This run uses the ASAP7 PDK with modified .lib files. The gates' delay, capacitance and power values were changed, so the results differ from those of the original ASAP7. The other PDK files (.lef, .gds, wire RC) are unchanged.

<file path="src/rtl/core_seq_ctrl.sv">
// rtl/core_seq_ctrl.sv - multi-cycle FETCH/DECODE/EXEC/MEM/WB sequencer for the RV32I core
// Optional retired-instruction counter is built when CORE_SEQ_RETIRE_CNT_EN is defined.
module core_seq_ctrl #(
    parameter int unsigned     XLEN        = 32,
    parameter logic [XLEN-1:0] PC_RESET    = '0,
    parameter int unsigned     MEM_TIMEOUT = 16,
    parameter int unsigned     RETIRE_W    = 32
) (
    input  logic                clk,
    input  logic                reset,
    output logic                imem_req,
    output logic [XLEN-1:0]     imem_addr,
    input  logic                imem_ready,
    input  logic [31:0]         imem_rdata,
    output logic [31:0]         instr_o,
    output logic [XLEN-1:0]     pc_o,
    input  logic [XLEN-1:0]     next_pc_i,
    input  logic                regwrite_i,
    input  logic                memread_i,
    input  logic                memwrite_i,
    output logic                dmem_req,
    output logic                dmem_we,
    input  logic                dmem_ready,
    output logic                reg_we_o,
    input  logic                halt_i,
    output logic                halted_o,
    output logic                err_o,
    output logic [1:0]          err_code_o,
    output logic [RETIRE_W-1:0] retire_cnt_o
);

    localparam logic [2:0] S_RESET  = 3'd0;
    localparam logic [2:0] S_FETCH  = 3'd1;
    localparam logic [2:0] S_DECODE = 3'd2;
    localparam logic [2:0] S_EXEC   = 3'd3;
    localparam logic [2:0] S_MEM    = 3'd4;
    localparam logic [2:0] S_WB     = 3'd5;
    localparam logic [2:0] S_HALT   = 3'd6;
    localparam logic [2:0] S_ERR    = 3'd7;

    localparam int unsigned     WAIT_W     = (MEM_TIMEOUT > 1) ? $clog2(MEM_TIMEOUT) : 1;
    localparam logic [WAIT_W-1:0] WAIT_LAST = WAIT_W'(MEM_TIMEOUT - 1);
    localparam bit              TIMEOUT_EN = (MEM_TIMEOUT != 0);

    logic [2:0]        state_q, state_d;
    logic [XLEN-1:0]   pc_q, pc_d;
    logic [31:0]       instr_q, instr_d;
    logic [WAIT_W-1:0] wait_q, wait_d;
    logic [1:0]        err_code_q, err_code_d;
    logic              timeout_hit;

    function automatic logic legal_op(input logic [6:0] op);
        case (op)
            7'h33, 7'h13, 7'h03, 7'h23, 7'h63,
            7'h6F, 7'h67, 7'h37, 7'h17: legal_op = 1'b1;
            default:                    legal_op = 1'b0;
        endcase
    endfunction

    // The final wait cycle still succeeds if ready arrives in it.
    assign timeout_hit = TIMEOUT_EN && (wait_q == WAIT_LAST);

    always_comb begin
        state_d    = state_q;
        pc_d       = pc_q;
        instr_d    = instr_q;
        wait_d     = '0;
        err_code_d = err_code_q;
        case (state_q)
            S_RESET:  state_d = halt_i ? S_HALT : S_FETCH;
            S_FETCH: begin
                if (imem_ready) begin
                    instr_d = imem_rdata;
                    state_d = S_DECODE;
                end else if (timeout_hit) begin
                    state_d    = S_ERR;
                    err_code_d = 2'b01;
                end else begin
                    wait_d = wait_q + 1'b1;
                end
            end
            S_DECODE: begin
                if (legal_op(instr_q[6:0])) begin
                    state_d = S_EXEC;
                end else begin
                    state_d    = S_ERR;
                    err_code_d = 2'b11;
                end
            end
            S_EXEC:   state_d = (memread_i | memwrite_i) ? S_MEM : S_WB;
            S_MEM: begin
                if (dmem_ready) begin
                    if (memwrite_i) begin
                        pc_d    = next_pc_i;
                        state_d = halt_i ? S_HALT : S_FETCH;
                    end else begin
                        state_d = S_WB;
                    end
                end else if (timeout_hit) begin
                    state_d    = S_ERR;
                    err_code_d = 2'b10;
                end else begin
                    wait_d = wait_q + 1'b1;
                end
            end
            S_WB: begin
                pc_d    = next_pc_i;
                state_d = halt_i ? S_HALT : S_FETCH;
            end
            S_HALT:   state_d = halt_i ? S_HALT : S_FETCH;
            S_ERR:    state_d = S_ERR;
            default:  state_d = S_RESET;
        endcase
    end

    always_ff @(posedge clk) begin
        if (reset) begin
            state_q    <= S_RESET;
            pc_q       <= PC_RESET;
            instr_q    <= 32'h0000_0013;
            wait_q     <= '0;
            err_code_q <= 2'b00;
        end else begin
            state_q    <= state_d;
            pc_q       <= pc_d;
            instr_q    <= instr_d;
            wait_q     <= wait_d;
            err_code_q <= err_code_d;
        end
    end

    assign imem_req   = (state_q == S_FETCH);
    assign imem_addr  = pc_q;
    assign pc_o       = pc_q;
    assign instr_o    = instr_q;
    assign dmem_req   = (state_q == S_MEM);
    assign dmem_we    = (state_q == S_MEM) && memwrite_i;
    assign reg_we_o   = (state_q == S_WB) && regwrite_i;
    assign halted_o   = (state_q == S_HALT);
    assign err_o      = (state_q == S_ERR);
    assign err_code_o = err_code_q;

`ifdef CORE_SEQ_RETIRE_CNT_EN
    logic                retire;
    logic [RETIRE_W-1:0] retire_cnt_q;

    // Same edges that load the PC: leaving WB, or completing a store.
    assign retire = (state_q == S_WB) || ((state_q == S_MEM) && dmem_ready && memwrite_i);

    always_ff @(posedge clk) begin
        if (reset) begin
            retire_cnt_q <= '0;
        end else if (retire) begin
            retire_cnt_q <= retire_cnt_q + 1'b1;
        end
    end

    assign retire_cnt_o = retire_cnt_q;
`else
    assign retire_cnt_o = '0;
`endif

endmodule

</file>
<file path="config.mk">
export PLATFORM = asap7
export DESIGN_NAME = core_seq_ctrl
export DESIGN_NICKNAME = d
export VERILOG_FILES = /design/src/rtl/core_seq_ctrl.sv
export SDC_FILE = /design/constraint.sdc
export NUM_CORES = 1
export LEC_CHECK = 0
export BUFFER_PORTS_ARGS = -buffer_cell BUFx4_ASAP7_75t_R
export CORE_MARGIN = 1
export CORE_UTILIZATION = 50
export CORNER = WC
export DETAILED_ROUTE_END_ITERATION = 6
export PLACE_DENSITY = 0.85
export SLEW_MARGIN = 20
export SYNTH_ARGS = -nofsm -noshare
export SYNTH_HDL_FRONTEND = slang
export SYNTH_SLANG_ARGS = --single-unit
export WC_NLDM_LIB_FILES = /design/modified/asap7sc7p5t_AO_RVT_SS_nldm_211120.lib /design/modified/asap7sc7p5t_INVBUF_RVT_SS_nldm_220122.lib /design/modified/asap7sc7p5t_OA_RVT_SS_nldm_211120.lib /design/modified/asap7sc7p5t_SIMPLE_RVT_SS_nldm_211120.lib /design/modified/asap7sc7p5t_SEQ_RVT_SS_nldm_220123.lib
</file>
<file path="constraint.sdc">
# times in ps, capacitances in fF
create_clock -name clk -period 920 [get_ports clk]
set_clock_uncertainty 10 [all_clocks]
set_input_delay 184 -clock clk [delete_from_list [all_inputs] [get_ports clk]]
set_output_delay 184 -clock clk [all_outputs]
set_load 2 [all_outputs]
</file>
<file path="asap7_excerpts/config.mk">
# Some lines of asap7/config.mk
# A value set with ?= is a default, which the design's own settings replace.
export DONT_USE_CELLS          = *x1p*_ASAP7* *xp*_ASAP7*
export DONT_USE_CELLS          += SDF* ICG*
export PLACE_DENSITY ?= 0.60
export MIN_ROUTING_LAYER       ?= M2
export MIN_CLK_ROUTING_LAYER   ?= M4
export MAX_ROUTING_LAYER       ?= M7
</file>
<file path="asap7_excerpts/tech.lef">
# Some lines of asap7/lef/asap7_tech_1x_201209.lef
LAYER M1
  TYPE ROUTING ;
  DIRECTION VERTICAL ;
  PITCH 0.036 ;
  WIDTH 0.018 ;
END M1
LAYER M2
  TYPE ROUTING ;
  DIRECTION HORIZONTAL ;
  WIDTH 0.018 ;
  PITCH 0.045 0.036 ;
END M2
LAYER M3
  TYPE ROUTING ;
  DIRECTION VERTICAL ;
  PITCH 0.036 ;
  WIDTH 0.018 ;
END M3
LAYER M4
  TYPE ROUTING ;
  DIRECTION HORIZONTAL ;
  PITCH 0.048 ;
  WIDTH 0.024 ;
END M4
LAYER M5
  TYPE ROUTING ;
  DIRECTION VERTICAL ;
  PITCH 0.048 ;
  WIDTH 0.024 ;
END M5
LAYER M6
  TYPE ROUTING ;
  DIRECTION HORIZONTAL ;
  PITCH 0.064 ;
  WIDTH 0.032 ;
END M6
LAYER M7
  TYPE ROUTING ;
  DIRECTION VERTICAL ;
  PITCH 0.064 ;
  WIDTH 0.032 ;
  TYPE ROUTING ;
  DIRECTION VERTICAL ;
END M7
# Some lines of asap7/lef/asap7sc7p5t_28_R_1x_220121a.lef
SITE asap7sc7p5t
  CLASS CORE ;
  SIZE 0.054 BY 0.270 ;
END asap7sc7p5t
</file>
<file path="asap7_excerpts/setRC.tcl">
# Some lines of asap7/setRC.tcl
# kohm/um and fF/um, for estimates until the routed wires are extracted.
set_layer_rc -layer M2 -resistance 4.62311E-02 -capacitance 1.84542E-01
set_layer_rc -layer M3 -resistance 3.63251E-02 -capacitance 1.53955E-01
set_layer_rc -layer M4 -resistance 2.03083E-02 -capacitance 1.89434E-01
set_layer_rc -layer M5 -resistance 1.93005E-02 -capacitance 1.71593E-01
set_layer_rc -layer M6 -resistance 1.18619E-02 -capacitance 1.76146E-01
set_layer_rc -layer M7 -resistance 1.25311E-02 -capacitance 1.47030E-01
set_wire_rc -signal -resistance 3.23151E-02 -capacitance 1.73323E-01
set_wire_rc -clock -resistance 5.13971E-02 -capacitance 1.44549E-01
</file>
<file path="asap7_excerpts/modified/cells.lib">
/* modified .lib: these are not the original PDK's values */
/* An excerpt, not the whole library; the values are the modified ones that the flow read. It holds,
   for a selection of cell families, the type with the most instances after synthesis (run 1). It
   also covers part of the worst setup path after synthesis (run 1). Delay tables are given for some
   arcs of that path, cut to the rows and columns near its slews and loads. The other tables are
   samples, cut to their first index points. All files have the units and conditions of the first.
   Other cells, attributes and tables are omitted. */
/* /design/modified/asap7sc7p5t_AO_RVT_SS_nldm_211120.lib (modified) */
library (asap7sc7p5t_AO_RVT_SS_nldm_211120) {
  delay_model : table_lookup;
  capacitive_load_unit (1,ff);
  leakage_power_unit : "1pW";
  time_unit : "1ps";
  voltage_unit : "1V";
  nom_voltage : 0.63;
  lu_table_template (delay_template_7x7_x1) {
    variable_1 : input_net_transition;
    variable_2 : total_output_net_capacitance;
  }
  cell (AO21x1_ASAP7_75t_R) {
    area : 0.08748;
    leakage_power () {
      value : 3446.43;
    }
    pin (Y) {
      direction : output;
      function : "(A1 * A2) + (B)";
      timing () {
        related_pin : "A1";
        timing_sense : positive_unate;
        timing_type : combinational;
        cell_rise (delay_template_7x7_x1) {
          index_1 ("5, 10");
          index_2 ("0.72, 1.44, 2.88");
          values ( \
            "16.4354, 19.9327, 26.3762", \
            "17.2764, 20.7758, 27.2183" \
          );
        }
      }
    }
    pin (A1) {
      direction : input;
      capacitance : 0.571102;
    }
    pin (A2) {
      direction : input;
      capacitance : 0.58636;
    }
    pin (B) {
      direction : input;
      capacitance : 0.587347;
    }
  }
}
/* /design/modified/asap7sc7p5t_INVBUF_RVT_SS_nldm_220122.lib (modified) */
library (asap7sc7p5t_INVBUF_RVT_SS_nldm_211120) {
  lu_table_template (delay_template_7x7_x1) {
    variable_1 : input_net_transition;
    variable_2 : total_output_net_capacitance;
  }
  power_lut_template (power_template_7x7_x1) {
    variable_1 : input_transition_time;
    variable_2 : total_output_net_capacitance;
  }
  cell (BUFx2_ASAP7_75t_R) {
    area : 0.0729;
    leakage_power () {
      value : 4016.97;
    }
    pin (Y) {
      direction : output;
      function : "A";
      timing () {
        related_pin : "A";
        timing_sense : positive_unate;
        timing_type : combinational;
        cell_rise (delay_template_7x7_x1) {
          index_1 ("5, 10, 20");
          index_2 ("1.44, 2.88, 5.76");
          values ( \
            "16.3528, 19.9022, 26.3748", \
            "17.6238, 21.1892, 27.5952", \
            "20.031, 23.5642, 30.0427" \
          );
        }
      }
      internal_power () {
        related_pin : "A";
        rise_power (power_template_7x7_x1) {
          index_1 ("5, 10, 20");
          index_2 ("1.44, 2.88, 5.76");
          values ( \
            "0.112286, 0.1174, 0.121403", \
            "0.110734, 0.115677, 0.119722", \
            "0.107318, 0.111507, 0.115777" \
          );
        }
      }
    }
    pin (A) {
      direction : input;
      capacitance : 0.531825;
    }
  }
  cell (INVx1_ASAP7_75t_R) {
    area : 0.04374;
    leakage_power () {
      value : 1060.74;
    }
    pin (Y) {
      direction : output;
      function : "!A";
      timing () {
        related_pin : "A";
        timing_sense : negative_unate;
        timing_type : combinational;
        cell_rise (delay_template_7x7_x1) {
          index_1 ("5, 10");
          index_2 ("0.72, 1.44, 2.88");
          values ( \
            "7.94882, 11.6986, 19.103", \
            "9.3644, 13.1401, 20.5529" \
          );
        }
      }
    }
    pin (A) {
      direction : input;
      capacitance : 0.555615;
    }
  }
}
/* /design/modified/asap7sc7p5t_OA_RVT_SS_nldm_211120.lib (modified) */
library (asap7sc7p5t_OA_RVT_SS_nldm_211120) {
  lu_table_template (delay_template_7x7_x1) {
    variable_1 : input_net_transition;
    variable_2 : total_output_net_capacitance;
  }
  power_lut_template (power_template_7x7_x1) {
    variable_1 : input_transition_time;
    variable_2 : total_output_net_capacitance;
  }
  cell (OA211x2_ASAP7_75t_R) {
    area : 0.11664;
    leakage_power () {
      value : 4377.2;
    }
    pin (Y) {
      direction : output;
      function : "(A1 * B * C) + (A2 * B * C)";
      timing () {
        related_pin : "A1";
        timing_sense : positive_unate;
        timing_type : combinational;
        cell_rise (delay_template_7x7_x1) {
          index_1 ("5, 10, 20");
          index_2 ("1.44, 2.88");
          values ( \
            "27.6187, 32.3816", \
            "28.6316, 33.3828", \
            "30.7934, 35.5584" \
          );
        }
      }
      internal_power () {
        related_pin : "C";
        when : "(!A1 * A2 * B)";
        rise_power (power_template_7x7_x1) {
          index_1 ("5, 10");
          index_2 ("1.44, 2.88");
          values ( \
            "0.0793122, 0.0813907", \
            "0.0789393, 0.0810238" \
          );
        }
      }
    }
    pin (A1) {
      direction : input;
      capacitance : 0.443468;
    }
    pin (A2) {
      direction : input;
      capacitance : 0.471775;
    }
    pin (B) {
      direction : input;
      capacitance : 0.357643;
    }
    pin (C) {
      direction : input;
      capacitance : 0.367653;
    }
  }
}
/* /design/modified/asap7sc7p5t_SIMPLE_RVT_SS_nldm_211120.lib (modified) */
library (asap7sc7p5t_SIMPLE_RVT_SS_nldm_211120) {
  lu_table_template (delay_template_7x7_x1) {
    variable_1 : input_net_transition;
    variable_2 : total_output_net_capacitance;
  }
  cell (AND3x1_ASAP7_75t_R) {
    area : 0.08748;
    leakage_power () {
      value : 2910.05;
    }
    pin (Y) {
      direction : output;
      function : "(A * B * C)";
      timing () {
        related_pin : "B";
        timing_sense : positive_unate;
        timing_type : combinational;
        cell_rise (delay_template_7x7_x1) {
          index_1 ("5, 10, 20");
          index_2 ("0.72, 1.44, 2.88, 5.76");
          values ( \
            "21.877, 25.7166, 32.384, 44.7094", \
            "22.7074, 26.5399, 33.1995, 45.5272", \
            "24.2849, 28.1035, 34.7692, 47.0977" \
          );
        }
      }
    }
    pin (A) {
      direction : input;
      capacitance : 0.449908;
    }
    pin (B) {
      direction : input;
      capacitance : 0.419129;
    }
    pin (C) {
      direction : input;
      capacitance : 0.418481;
    }
  }
  cell (NAND2x1_ASAP7_75t_R) {
    area : 0.08748;
    leakage_power () {
      value : 1764.43;
    }
    pin (Y) {
      direction : output;
      function : "(!A) + (!B)";
      timing () {
        related_pin : "A";
        timing_sense : negative_unate;
        timing_type : combinational;
        cell_rise (delay_template_7x7_x1) {
          index_1 ("5, 10");
          index_2 ("0.72, 1.44");
          values ( \
            "18.7193, 24.6549", \
            "20.7755, 26.7621" \
          );
        }
      }
    }
    pin (A) {
      direction : input;
      capacitance : 0.786164;
    }
    pin (B) {
      direction : input;
      capacitance : 0.785777;
    }
  }
  cell (NOR2x1_ASAP7_75t_R) {
    area : 0.08748;
    leakage_power () {
      value : 2434.55;
    }
    pin (Y) {
      direction : output;
      function : "(!A * !B)";
      timing () {
        related_pin : "A";
        timing_sense : negative_unate;
        timing_type : combinational;
        cell_rise (delay_template_7x7_x1) {
          index_1 ("5, 10, 20");
          index_2 ("0.72, 1.44");
          values ( \
            "16.3153, 21.7559", \
            "18.2249, 23.7058", \
            "21.5306, 27.0525" \
          );
        }
      }
    }
    pin (A) {
      direction : input;
      capacitance : 1.00602;
    }
    pin (B) {
      direction : input;
      capacitance : 1.02255;
    }
  }
  cell (OR2x2_ASAP7_75t_R) {
    area : 0.08748;
    leakage_power () {
      value : 2343.57;
    }
    pin (Y) {
      direction : output;
      function : "(A) + (B)";
      timing () {
        related_pin : "A";
        timing_sense : positive_unate;
        timing_type : combinational;
        cell_rise (delay_template_7x7_x1) {
          index_1 ("5, 10");
          index_2 ("1.44, 2.88");
          values ( \
            "29.4202, 35.4046", \
            "31.544, 37.5227" \
          );
        }
      }
    }
    pin (A) {
      direction : input;
      capacitance : 0.387888;
    }
    pin (B) {
      direction : input;
      capacitance : 0.399193;
    }
  }
  cell (TIELOx1_ASAP7_75t_R) {
    area : 0.04374;
    leakage_power () {
      value : 2.35959;
    }
    pin (L) {
      direction : output;
      function : "0";
    }
  }
  cell (XOR2x2_ASAP7_75t_R) {
    area : 0.16038;
    leakage_power () {
      value : 4311.9;
    }
    pin (Y) {
      direction : output;
      function : "(A * !B) + (!A * B)";
      timing () {
        related_pin : "A";
        timing_sense : positive_unate;
        timing_type : combinational;
        when : "!B";
        cell_rise (delay_template_7x7_x1) {
          index_1 ("5, 10");
          index_2 ("1.44, 2.88, 5.76");
          values ( \
            "26.8892, 31.8592, 40.4226", \
            "28.0748, 33.0342, 41.5915" \
          );
        }
      }
    }
    pin (A) {
      direction : input;
      capacitance : 0.660859;
    }
    pin (B) {
      direction : input;
      capacitance : 0.702902;
    }
  }
}
/* /design/modified/asap7sc7p5t_SEQ_RVT_SS_nldm_220123.lib (modified) */
library (asap7sc7p5t_SEQ_RVT_SS_nldm_220123) {
  lu_table_template (delay_template_7x7) {
    variable_1 : input_net_transition;
    variable_2 : total_output_net_capacitance;
  }
  power_lut_template (passive_power_template_7x1) {
    variable_1 : input_transition_time;
  }
  cell (DFFHQNx1_ASAP7_75t_R) {
    area : 0.2916;
    leakage_power () {
      value : 6170.55;
    }
    pin (QN) {
      direction : output;
      function : "IQN";
      timing () {
        related_pin : "CLK";
        timing_sense : non_unate;
        timing_type : rising_edge;
        cell_rise (delay_template_7x7) {
          index_1 ("5, 10, 20");
          index_2 ("0.72, 1.44, 2.88");
          values ( \
            "71.6492, 79.5961, 92.6087", \
            "73.5285, 81.47, 94.4887", \
            "77.3559, 85.2923, 98.3061" \
          );
        }
      }
    }
    pin (CLK) {
      direction : input;
      capacitance : 0.433239;
      internal_power () {
        when : "(!D * !QN)";
        fall_power (passive_power_template_7x1) {
          index_1 ("5, 10");
          values ( \
            "0.324937, 0.323423" \
          );
        }
      }
    }
    pin (D) {
      direction : input;
      capacitance : 0.508984;
    }
    ff (IQN,IQNN) {
      clocked_on : "CLK";
      next_state : "!D";
    }
  }
}
</file>
(results with the modified .lib)
-- Word level (Yosys, flattened, before mapping)
Index checks and enable logic that the tools add are counted.
- add/sub/neg operators: 1
- equal/unequal tests: 24
- muxes and demuxes: 23
- bitwise gates (word level): 1
- reductions and logical operators: 10
- operators with widths (operator ; number):
    two-way mux 32 bit ; 2
    one-hot mux 32 bit (2 select lines) ; 1
    equality test 7 x 6 -> 1 bit (second input constant) ; 3
    equality test 7 bit (second input constant) ; 3
    two-way mux 3 bit ; 6
    one-hot mux 3 bit (6 select lines) ; 1
    equality test 7 x 5 -> 1 bit (second input constant) ; 2
    equality test 3 bit (second input constant) ; 4
    two-way mux 4 bit ; 3
    two-way mux 2 bit ; 5
    OR reduction 9 bit ; 1
    != test 2 bit (second input constant) ; 4
    one-hot mux 4 bit (2 select lines) ; 1
    equality test 7 x 2 -> 1 bit (second input constant) ; 1
    equality test 3 x 2 -> 1 bit (second input constant) ; 2
    != test 2 x 1 -> 1 bit (second input constant) ; 3
    one-hot mux 2 bit (3 select lines) ; 1
    AND reduction 6 bit ; 1
    adder 4 x 1 -> 4 bit (second input constant) ; 1
    equality test 4 bit (second input constant) ; 1
    equality test 3 x 1 -> 1 bit (second input constant) ; 1
    logical NOT 3 bit ; 1
    two-way mux 1 bit ; 3
    AND reduction 3 bit ; 1
    other kinds (6) ; 7
- register bits after elaboration: 73
- bits of input ports: 72
- output and inout bits: 136
- word-level logic and storage cells: 64

-- Longest topological paths before layout
Gate-level depths: netlist (run 1).
- word-level depth: 6
- depth in mapped cells: 8
- gate-level depth less buffers: 5

-- Worst setup path after synthesis (run 1)
Ideal clock, no wire load.
- kind: input to output
- from: in memwrite_i
- to: out dmem_we
- arrival time: 211.5 ps
- data required time: 726.0 ps
- slack: 514.5 ps
- stages on the path: 1
- path buffers: 0
- cell sequence: AND3x1
- longest elaborated chain between the ends: 1
- ends and longest elaborated chain (element ; RTL line ; text):
    start: declaration ; 20 ; input logic memwrite_i,
    logical AND 1 bit ; 137 ; assign dmem_we = (state_q == S_MEM) && memwrite_i;
    end: declaration ; 22 ; output logic dmem_we,
No other way between the ends.

-- Final worst setup path (run 1)
- from: reg state_q[0]
- to: out imem_req
- longest elaborated chain between the ends: 1
- ends and longest elaborated chain (element ; RTL line ; text):
    start: declaration ; 45 ; logic [2:0] state_q, state_d;
    start signal: assignment ; 124 ; state_q <= state_d;
    equality test 3 x 1 -> 1 bit ; 132 ; assign imem_req = (state_q == S_FETCH);
    end: declaration ; 11 ; output logic imem_req,
No other way between the ends.

-- The excerpt's cells in the synthesized netlist (run 1)
- instances and area (cell type ; number ; area (um^2)):
    BUFx2 ; 151 ; 11.008
    INVx1 ; 74 ; 3.237
    DFFHQNx1 ; 73 ; 21.287
    OA211x2 ; 65 ; 7.582
    AO21x1 ; 42 ; 3.674
    NAND2x1 ; 38 ; 3.324
    AND3x1 ; 8 ; 0.700
    OR2x2 ; 6 ; 0.525
    NOR2x1 ; 3 ; 0.262
    XOR2x2 ; 2 ; 0.321
    TIELOx1 ; 1 ; 0.044
    types not in the excerpt (13) ; 35 ; 3.966
    total ; 498 ; 55.929

-- Slew, load and delay along the worst setup path after synthesis (run 1)
Ideal clock, no wire load.
- kind: input to output
- arrival at the input port: 184.0 ps
- arcs (cell type ; timing arc ; edge in and out ; input transition (ps) ; fanout ; load capacitance (fF) ; arc delay (ps)):
    AND3x1 ; B -> Y ; rise -> rise ; 0.0 ; 1 ; 2.00 ; 27.5
- arrival time: 211.5 ps
- data required time: 726.0 ps
- slack: 514.5 ps

(results with the modified .lib)
==> results.cfg, run 1 <==
[outcome]
status = finished clean

[critical_path]
crit_fanout = 35
cp_top_family = buffers and inverters
crit_buf_inv = 3
crit_path_cell_trace = INVx1, AND3x1, BUFx2, BUFx4
required_ps = 726
start_kind = flop
crit_path_max_incr_delay_ps = 147
cp.arrival_ps = 400
crit_slowest_cell = DFFHQNx1
end_kind = output port
critical_path_class = reg2out

[yosys]
yosys.cell_types.count = 24
syn_area_per_cell_sq_um = 0.112
ys_seq_elements = 73
synthAdderAreaFrac_pct = 0
synth_most_common_cell = BUFx2
synth_area_sq_um = 55.9
synth_xor_area_share_pct = 0.574
ys_async_sr_fraction_pct = 0
yosysTopAreaCellShare_pct = 38.1
synthTopCellsByArea = DFFHQNx1 (38%), BUFx2 (20%), OA211x2 (14%)
ys_seq_area_share_pct = 38.1
synthSimpleGateAreaFrac_pct = 10.5
synth-compound-area-share_pct = 24.7
synth_common_cells = BUFx2 (151), INVx1 (74), DFFHQNx1 (73)
yosysWarnings = 1
ys.flop_type = DFFHQNx1
syn_inst = 498
yosys.area.top_type = DFFHQNx1
synth_comb_area_leader = buffers and inverters

[clocking]
cts.path.max_buffers = 2
cts_max_level = 3
clock_sinks = 73
cts_setup_buffers = 0
holdBufCountCts = 0
cts_root_buffer = BUFx2
ctsResizeCount = 0
clk_pin_slew_ps = 35
cts_made_buffers = 9
clk_latency_ps = 62
tritoncts = done

[global_routing]
grt_max_degree = 64
grt_pass1_vias = 3994
grtUsageTotal_pct = 8.89
grt_pass1_wl_mm = 1.89
grt_overflow = 0

[detailed_routing]
num_vias = 4082
wl_per_cell_um = 1.80
highest_layer = M5
drt-m2-wl_um = 430
drc = 0
ant_nets = 0
m3WireLength_um = 485
wl_mm = 1.16
wl_m4_um = 182
viasPerCell = 6.31
first_pass_iters = 3
drtIter0Drc = 112

[floorplan]
fp.dieW_um = 12.6
start_util_pct = 51.8
io_pins = 208
fp.dieArea_sq_um = 158
rows = 38
core-area_sq_um = 108
fp.dieH_um = 12.6

[sta]
fmax_ghz = 1.68
holdWs_ps = 67.9
slew_viol_final = 0
min_period_ps = 594
setup_viol = 0
relSlewSlack_pct = 28.3
rsz0062_at_grt = no
tns_ps = 0
min_period_over_period_pct = 64.6
worst_pin_slew_ps = 229
hold_viol_final = 0

[power]
peakVddDrop_v = 0.00135
total_power_uw = 230
power_leakage_nw = 2190
cellPowerDensity_nw_per_um2 = 3370

[worst_hold_path]
hp-class = reg2reg

[place]
routabilityCongestion = 0.539
dp_hpwl_um = 902
port_buffers = 175
place_inst = 631

[job]
max_cap_violations = 0

[layout]
stdcell_count = 647
areaGrowthSynthToFinish_pct = 22.2
antenna_cells = 0
layout-drive-gt1-share_pct = 49.7
nets = 638
-- cells in the final DEF, fill, tap and decap left out, drive strengths merged --
cell type	instances
BUF	194
AOI21	4
NAND2	38
AO32	1
OA31	1
NOR2	3
AOI22	1
OA21	5
AOI221	2
INV	77
TIELO	32
AO21	42
OAI21	3
OR2	6
AND3	8
OR4	2
OR3	4
AOI211	2
XOR2	2
OA211	65
AND2	6
DFFHQN	73
-- cell families after synthesis --
group | after synthesis
AOI/OAI and AO/OA | 126
xor gates and xnor gates | 2
buffers and inverters | 229
other | 1
and+or+nand+nor | 67
DFF | 73
-- power breakdown --
group	switching (mW)	internal [mW]
logic	0.0530	0.0484
registers	0.00966	0.0710
clock network	0.0253	0.0208
total	0.0880	0.140
-- metal layers --
layer  GRT usage (%)  vias to the layer above
M2              19.3                     2037
M6                 0                        0
M7                 0                        -
M4              5.87                       96
M5              3.64                        0
M1                 -                     1588
M3              15.4                      361
-- area by class of cell --
class	count	area, sq um
flip-flops and latches	73	21.3
clock inverters	2	0.160
multi-input cells	195	20.0
inverters	75	3.31
clock buffers	14	1.65
well taps	76	2.22
tie cells	32	1.40
fillers	555	39.7
repair buffers	180	18.3
-- final timing paths --
path / endpoint / slack, ps / depth (start not counted) / from
max: imem_req / 326 / 4 / state_q[0]
max reg2reg: instr_o[18] / 413 / 7 / state_q[0]
min: err_code_o[0] / 68 / 1 / err_code_o[0]
min reg2reg: err_code_o[0] / 68 / 1 / err_code_o[0]
-- state kept, by name (all words and copies together) (netlist names) --
| register | count |
|---|---|
| err_code_o | 2 |
| instr_o | 32 |
| wait_q | 4 |
| state_q | 3 |
| imem_addr | 32 |
-- through the flow --
step,setup WS [ps],area (sq um),util (%)
final,326,68.3,63.2
after global routing,302,68.3,63.2
after CTS,325,68.3,63.2
after detailed placement,403,66.5,61.6
after global placement,366,66.3,61.4
after floorplan,515,57.3,-
No activity file was read; power rests on OpenSTA's default activity.
==> inputs of run 2 (changes only) <==
ABC_AREA = 1   (was unset)
CORE_UTILIZATION = 48   (was 50)
PLACE_DENSITY = 0.83   (was 0.85)
clock period = 587 ps   (was 920 ps; I/O delays follow)
(results with the modified .lib)
==> run 2 against run 1 <==
Via count is 4.6% lower. Sequential power increased by 64%. Critical path depth rose by 2. Final cell count grew 0.62%. Synthesized cell count fell by 5.8%. Power up 68%. Setup slack lost 160 ps. Largest power group unchanged. Cell area down 0.28%. Die area increased by 2.9%. Area after synthesis fell by 0.68%. Clock power increased by 48%.
==> results.cfg, run 2 <==
[yosys]
ys_async_sr_fraction_pct = 0
yosys.area.top_type = DFFHQNx1
synth_common_cells = BUFx2 (90), INVx1 (82), DFFHQNx1 (73)
yosysTopAreaCellShare_pct = 38.3
ys.flop_type = DFFHQNx1
ys_seq_area_share_pct = 38.3
synth_area_sq_um = 55.6
syn_area_per_cell_sq_um = 0.118
synthTopCellsByArea = DFFHQNx1 (38%), BUFx2 (12%), OA21x2 (11%)
syn_inst = 469
yosysWarnings = 1
yosys.cell_types.count = 22
synth_most_common_cell = BUFx2
ys_seq_elements = 73

[clocking]
tritoncts = done
cts_setup_buffers = 0
cts.path.max_buffers = 2
clock_sinks = 73
cts_made_buffers = 9
clk_latency_ps = 58
holdBufCountCts = 0
cts_root_buffer = BUFx4
cts_max_level = 3
ctsResizeCount = 0
clk_pin_slew_ps = 22

[critical_path]
crit_fanout = 33
required_ps = 631
crit_path_max_incr_delay_ps = 109
end_kind = flop
crit_path_cell_trace = INVx2, AND3x1, AND2x2, INVx1, BUFx3, OA21x2
start_kind = flop
crit_slowest_cell = DFFHQNx1
critical_path_class = reg2reg
cp.arrival_ps = 465

[sta]
rsz0062_at_grt = no
setup_viol = 0
worst_pin_slew_ps = 158
fmax_ghz = 2.38
min_period_over_period_pct = 71.6
relSlewSlack_pct = 50.6
slew_viol_final = 0
min_period_ps = 420
tns_ps = 0
hold_viol_final = 0

[layout]
layout_common_cells = BUFx4 (184), INVx1 (81), DFFHQNx1 (73)
areaGrowthSynthToFinish_pct = 22.7
final_common_cell = BUFx4
fillers = 591
layout-drive-gt1-share_pct = 53.2
antenna_cells = 0
nets = 640

[global_routing]
grt_max_degree = 67
grtUsageTotal_pct = 8.51
grt_pass1_vias = 3766
grt_overflow = 0
grt_pass1_wl_mm = 1.80

[detailed_routing]
viasPerCell = 5.98
wl_mm = 1.16
ant_nets = 0
drtIter0Drc = 90
num_vias = 3893
wl_per_cell_um = 1.78
first_pass_iters = 3
drc = 0

[worst_hold_path]
hp-class = in2reg

[floorplan]
io_pins = 208
fp.dieW_um = 12.8
start_util_pct = 49.3
rows = 39
core-area_sq_um = 113
fp.dieH_um = 12.8
fp.dieArea_sq_um = 163

[power]
cellPowerDensity_nw_per_um2 = 5680
peakVddDrop_v = 0.00339
total_power_uw = 387
power_leakage_nw = 2260

[place]
routabilityCongestion = 0.557
port_buffers = 175
dp_hpwl_um = 912

[job]
max_cap_violations = 0

[outcome]
status = finished clean
## run 2: changes by cell type in the layout (fill, tap and decap cells not counted), sizes merged, moves of 5 or more
cell	previous run	this run
OR2	6	0
AO21	42	12
OA21	5	62
NAND2	38	33
AND3	8	17
OA211	65	32
INV	77	85
## run 2: report_power, final
part / leakage, nW / internal [mW] / switching [mW]
Combinational: 1820 / 0.0855 / 0.0982
Clock: 58.4 / 0.0308 / 0.0376
Sequential: 377 / 0.119 / 0.0143
Total: 2260 / 0.235 / 0.150
## run 2: worst paths after layout
kind,from,depth (start not counted),end,slack (ps)
worst min-delay path,reset,2,state_q[1],62
worst min register to register,wait_q[0],1,wait_q[0],78
worst max-delay path,state_q[0],6,instr_o[27],167
worst max register to register,state_q[0],6,instr_o[27],167
## run 2: logic make-up after synthesis
kind of cell	count (synthesis)	synth area share, %
AOI/OAI and AO/OA	121	23.6
and+or+nand+nor	66	10.6
buffers and inverters	206	26.9
xor gates and xnor gates	2	0.577
DFF	73	38.3
other	1	0.0787
## run 2: layer usage
metal,vias to the layer above,global-route usage [%],routed length (um)
M1,1548,-,-
M2,1948,18.6,444
M3,310,14.4,470
M4,87,5.59,179
M5,0,3.91,65
M6,0,0,0
M7,-,0,0
## run 2: metrics by stage
| stage | setup slack (ps) | hold WS [ps] | std cells | utilization (%) | instance area, sq um |
|---|---|---|---|---|---|
| after CTS | 172 | 60.5 | 649 | 60.1 | 67.7 |
| after global placement | 179 | 76.3 | 633 | 58.6 | 66.0 |
| after floorplan | 260 | 74.5 | 500 | - | 56.9 |
| final | 167 | 62.3 | 651 | 60.5 | 68.1 |
| after global routing | 148 | 59.0 | 651 | 60.5 | 68.1 |
| after detailed placement | 172 | 77.8 | 633 | 58.6 | 66.0 |
## run 2: area by class of cell
cell class | instances | area (sq um) | area share [%]
tie | 32 | 1.40 | 2.05
sequential | 73 | 21.3 | 31.2
multi-input combinational | 189 | 19.3 | 28.3
clock buffer | 15 | 1.59 | 2.33
timing repair buffer | 179 | 18.5 | 27.1
inverter | 84 | 3.72 | 5.46
tap | 78 | 2.27 | 3.34
clock inverter | 1 | 0.102 | 0.150
## run 2: critical path: cells and delay by family, from the launching register on
kind,cells,cell delay [ps]
AND/OR/NAND/NOR,2,100
flip-flops,1,109
buffers and inverters,3,155
AO/OA/AOI/OAI,1,31
==> inputs of run 3 (changes only) <==
ABC_AREA = 0   (was 1)
clock period = 424 ps   (was 587 ps; I/O delays follow)
(results with the modified .lib)
==> run 3 against run 2 <==
Cell area is 0.81% higher. Final cell count unchanged. Largest cell class unchanged. Setup slack got worse by 150 ps. Die area rose by 0.58%. Register-to-register slack got worse by 99 ps.
==> results.cfg, run 3 (synthesis gave the netlist of run 1 again) <==
[place]
port_buffers = 175
routabilityCongestion = 0.564
pre_cts_ws_ps = 64.6
dp_hpwl_um = 912

[worst_hold_path]
hp-class = in2reg

[clocking]
cts_max_level = 3
cts.path.max_buffers = 2
cts_made_buffers = 9
cts_setup_buffers = 0
tritoncts = done
clk_pin_slew_ps = 23
clock_sinks = 73
cts_root_buffer = BUFx4
clk_latency_ps = 58

[global_routing]
grt_pass1_wl_mm = 1.81
grt_pass1_vias = 3901
grtUsageTotal_pct = 8.38
grt_max_degree = 38
grt_overflow = 0

[power]
peakVddDrop_v = 0.00364
cellPowerDensity_nw_per_um2 = 7250
power_leakage_nw = 2200

[floorplan]
io_pins = 208
rows = 39
fp.dieW_um = 12.8
fp.dieArea_sq_um = 164
start_util_pct = 49.4
fp.dieH_um = 12.8
core-area_sq_um = 113

[detailed_routing]
num_vias = 4032
viasPerCell = 6.19
wl_per_cell_um = 1.80
first_pass_iters = 4
drtIter0Drc = 97
wl_mm = 1.17
drc = 0
ant_nets = 0

[sta]
fmax_ghz = 2.45
min_period_over_period_pct = 96.3
relSlewSlack_pct = 65.6
worst_slack_ps = 15.7
rsz0062_at_grt = no
slew_viol_final = 0
setup_viol = 0
min_period_ps = 408
tns_ps = 0
worst_pin_slew_ps = 110
hold_viol_final = 0

[layout]
seq_area_sq_um = 21.3
fillers = 576
antenna_cells = 0
final_common_cell = BUFx4
areaGrowthSynthToFinish_pct = 22.8
post-route-util_pct = 60.7
layout-drive-gt1-share_pct = 49.9
multi_input_area_sq_um = 20.0
nets = 641
layout_common_cells = BUFx4 (184), INVx1 (73), DFFHQNx1 (73)

[job]
max_cap_violations = 0

[critical_path]
required_ps = 329
cp.arrival_ps = 314
critical_path_class = reg2out
crit_fanout = 27
reg2reg_slack_ps = 67
start_kind = flop
end_kind = output port

[outcome]
status = finished clean
-- run 3: cell count changes in the layout (fill, tap and decap cells not counted), moves of 6 or more --
cell and change:
AND3x1 -9, AO21x1 +29, INVx1 -8, OA211x2 +33, OA21x2 -57, OR2x2 +6
-- run 3: per-stage QoR --
stage	instance area (sq um)	hold WS (ps)	instances	power [mW]
final	68.7	32.9	651	0.498
after global routing	68.7	28.4	651	0.519
after CTS	68.7	31.0	651	0.501
after detailed placement	66.9	69.8	636	0.405
after global placement	66.9	69.2	636	0.401
after floorplan	57.3	65.7	529	0.354
-- run 3: where the power goes --
part	internal, mW	switching (mW)	total (mW)
clock network	0.0459	0.0513	0.0973
registers	0.155	0.0140	0.169
logic	0.107	0.123	0.231
total	0.308	0.188	0.498
-- run 3: critical path, stage by stage (launching register included) --
cell      delay (ps)
DFFHQNx1          84
INVx1             28
AND3x1            57
BUFx4f            47
BUFx4             34
-- run 3: area by class of cell --
| cell class | count | share of cell area [%] |
|---|---|---|
| timing repair buffer | 183 | 27.1 |
| clock inverter | 1 | 0.127 |
| sequential | 73 | 31.0 |
| multi-input combinational | 195 | 29.2 |
| clock buffer | 14 | 2.40 |
| inverter | 75 | 4.82 |
| tap | 78 | 3.31 |
| tie | 32 | 2.04 |
-- run 3: layer usage --
metal | global-route usage (%) | wire (um)
M2 | 18.3 | 424
M3 | 14.0 | 473
M4 | 6.05 | 209
M5 | 3.51 | 67
M6 | 0 | 0
M7 | 0 | 0
-- run 3: repair_timing --
item                                    CTS  global route
gates resized for setup                   0             2
endpoints found under the setup margin    0             1
hold buffers                              0             0
endpoints found under the hold margin     0             0
-- run 3: final timing paths --
check,start,endpoint,cells after the start
setup / recovery,state_q[0],imem_req,4
setup reg to reg,wait_q[0],state_q[1],5
hold / removal,reset,state_q[2],2
hold reg to reg,err_code_o[0],err_code_o[0],1
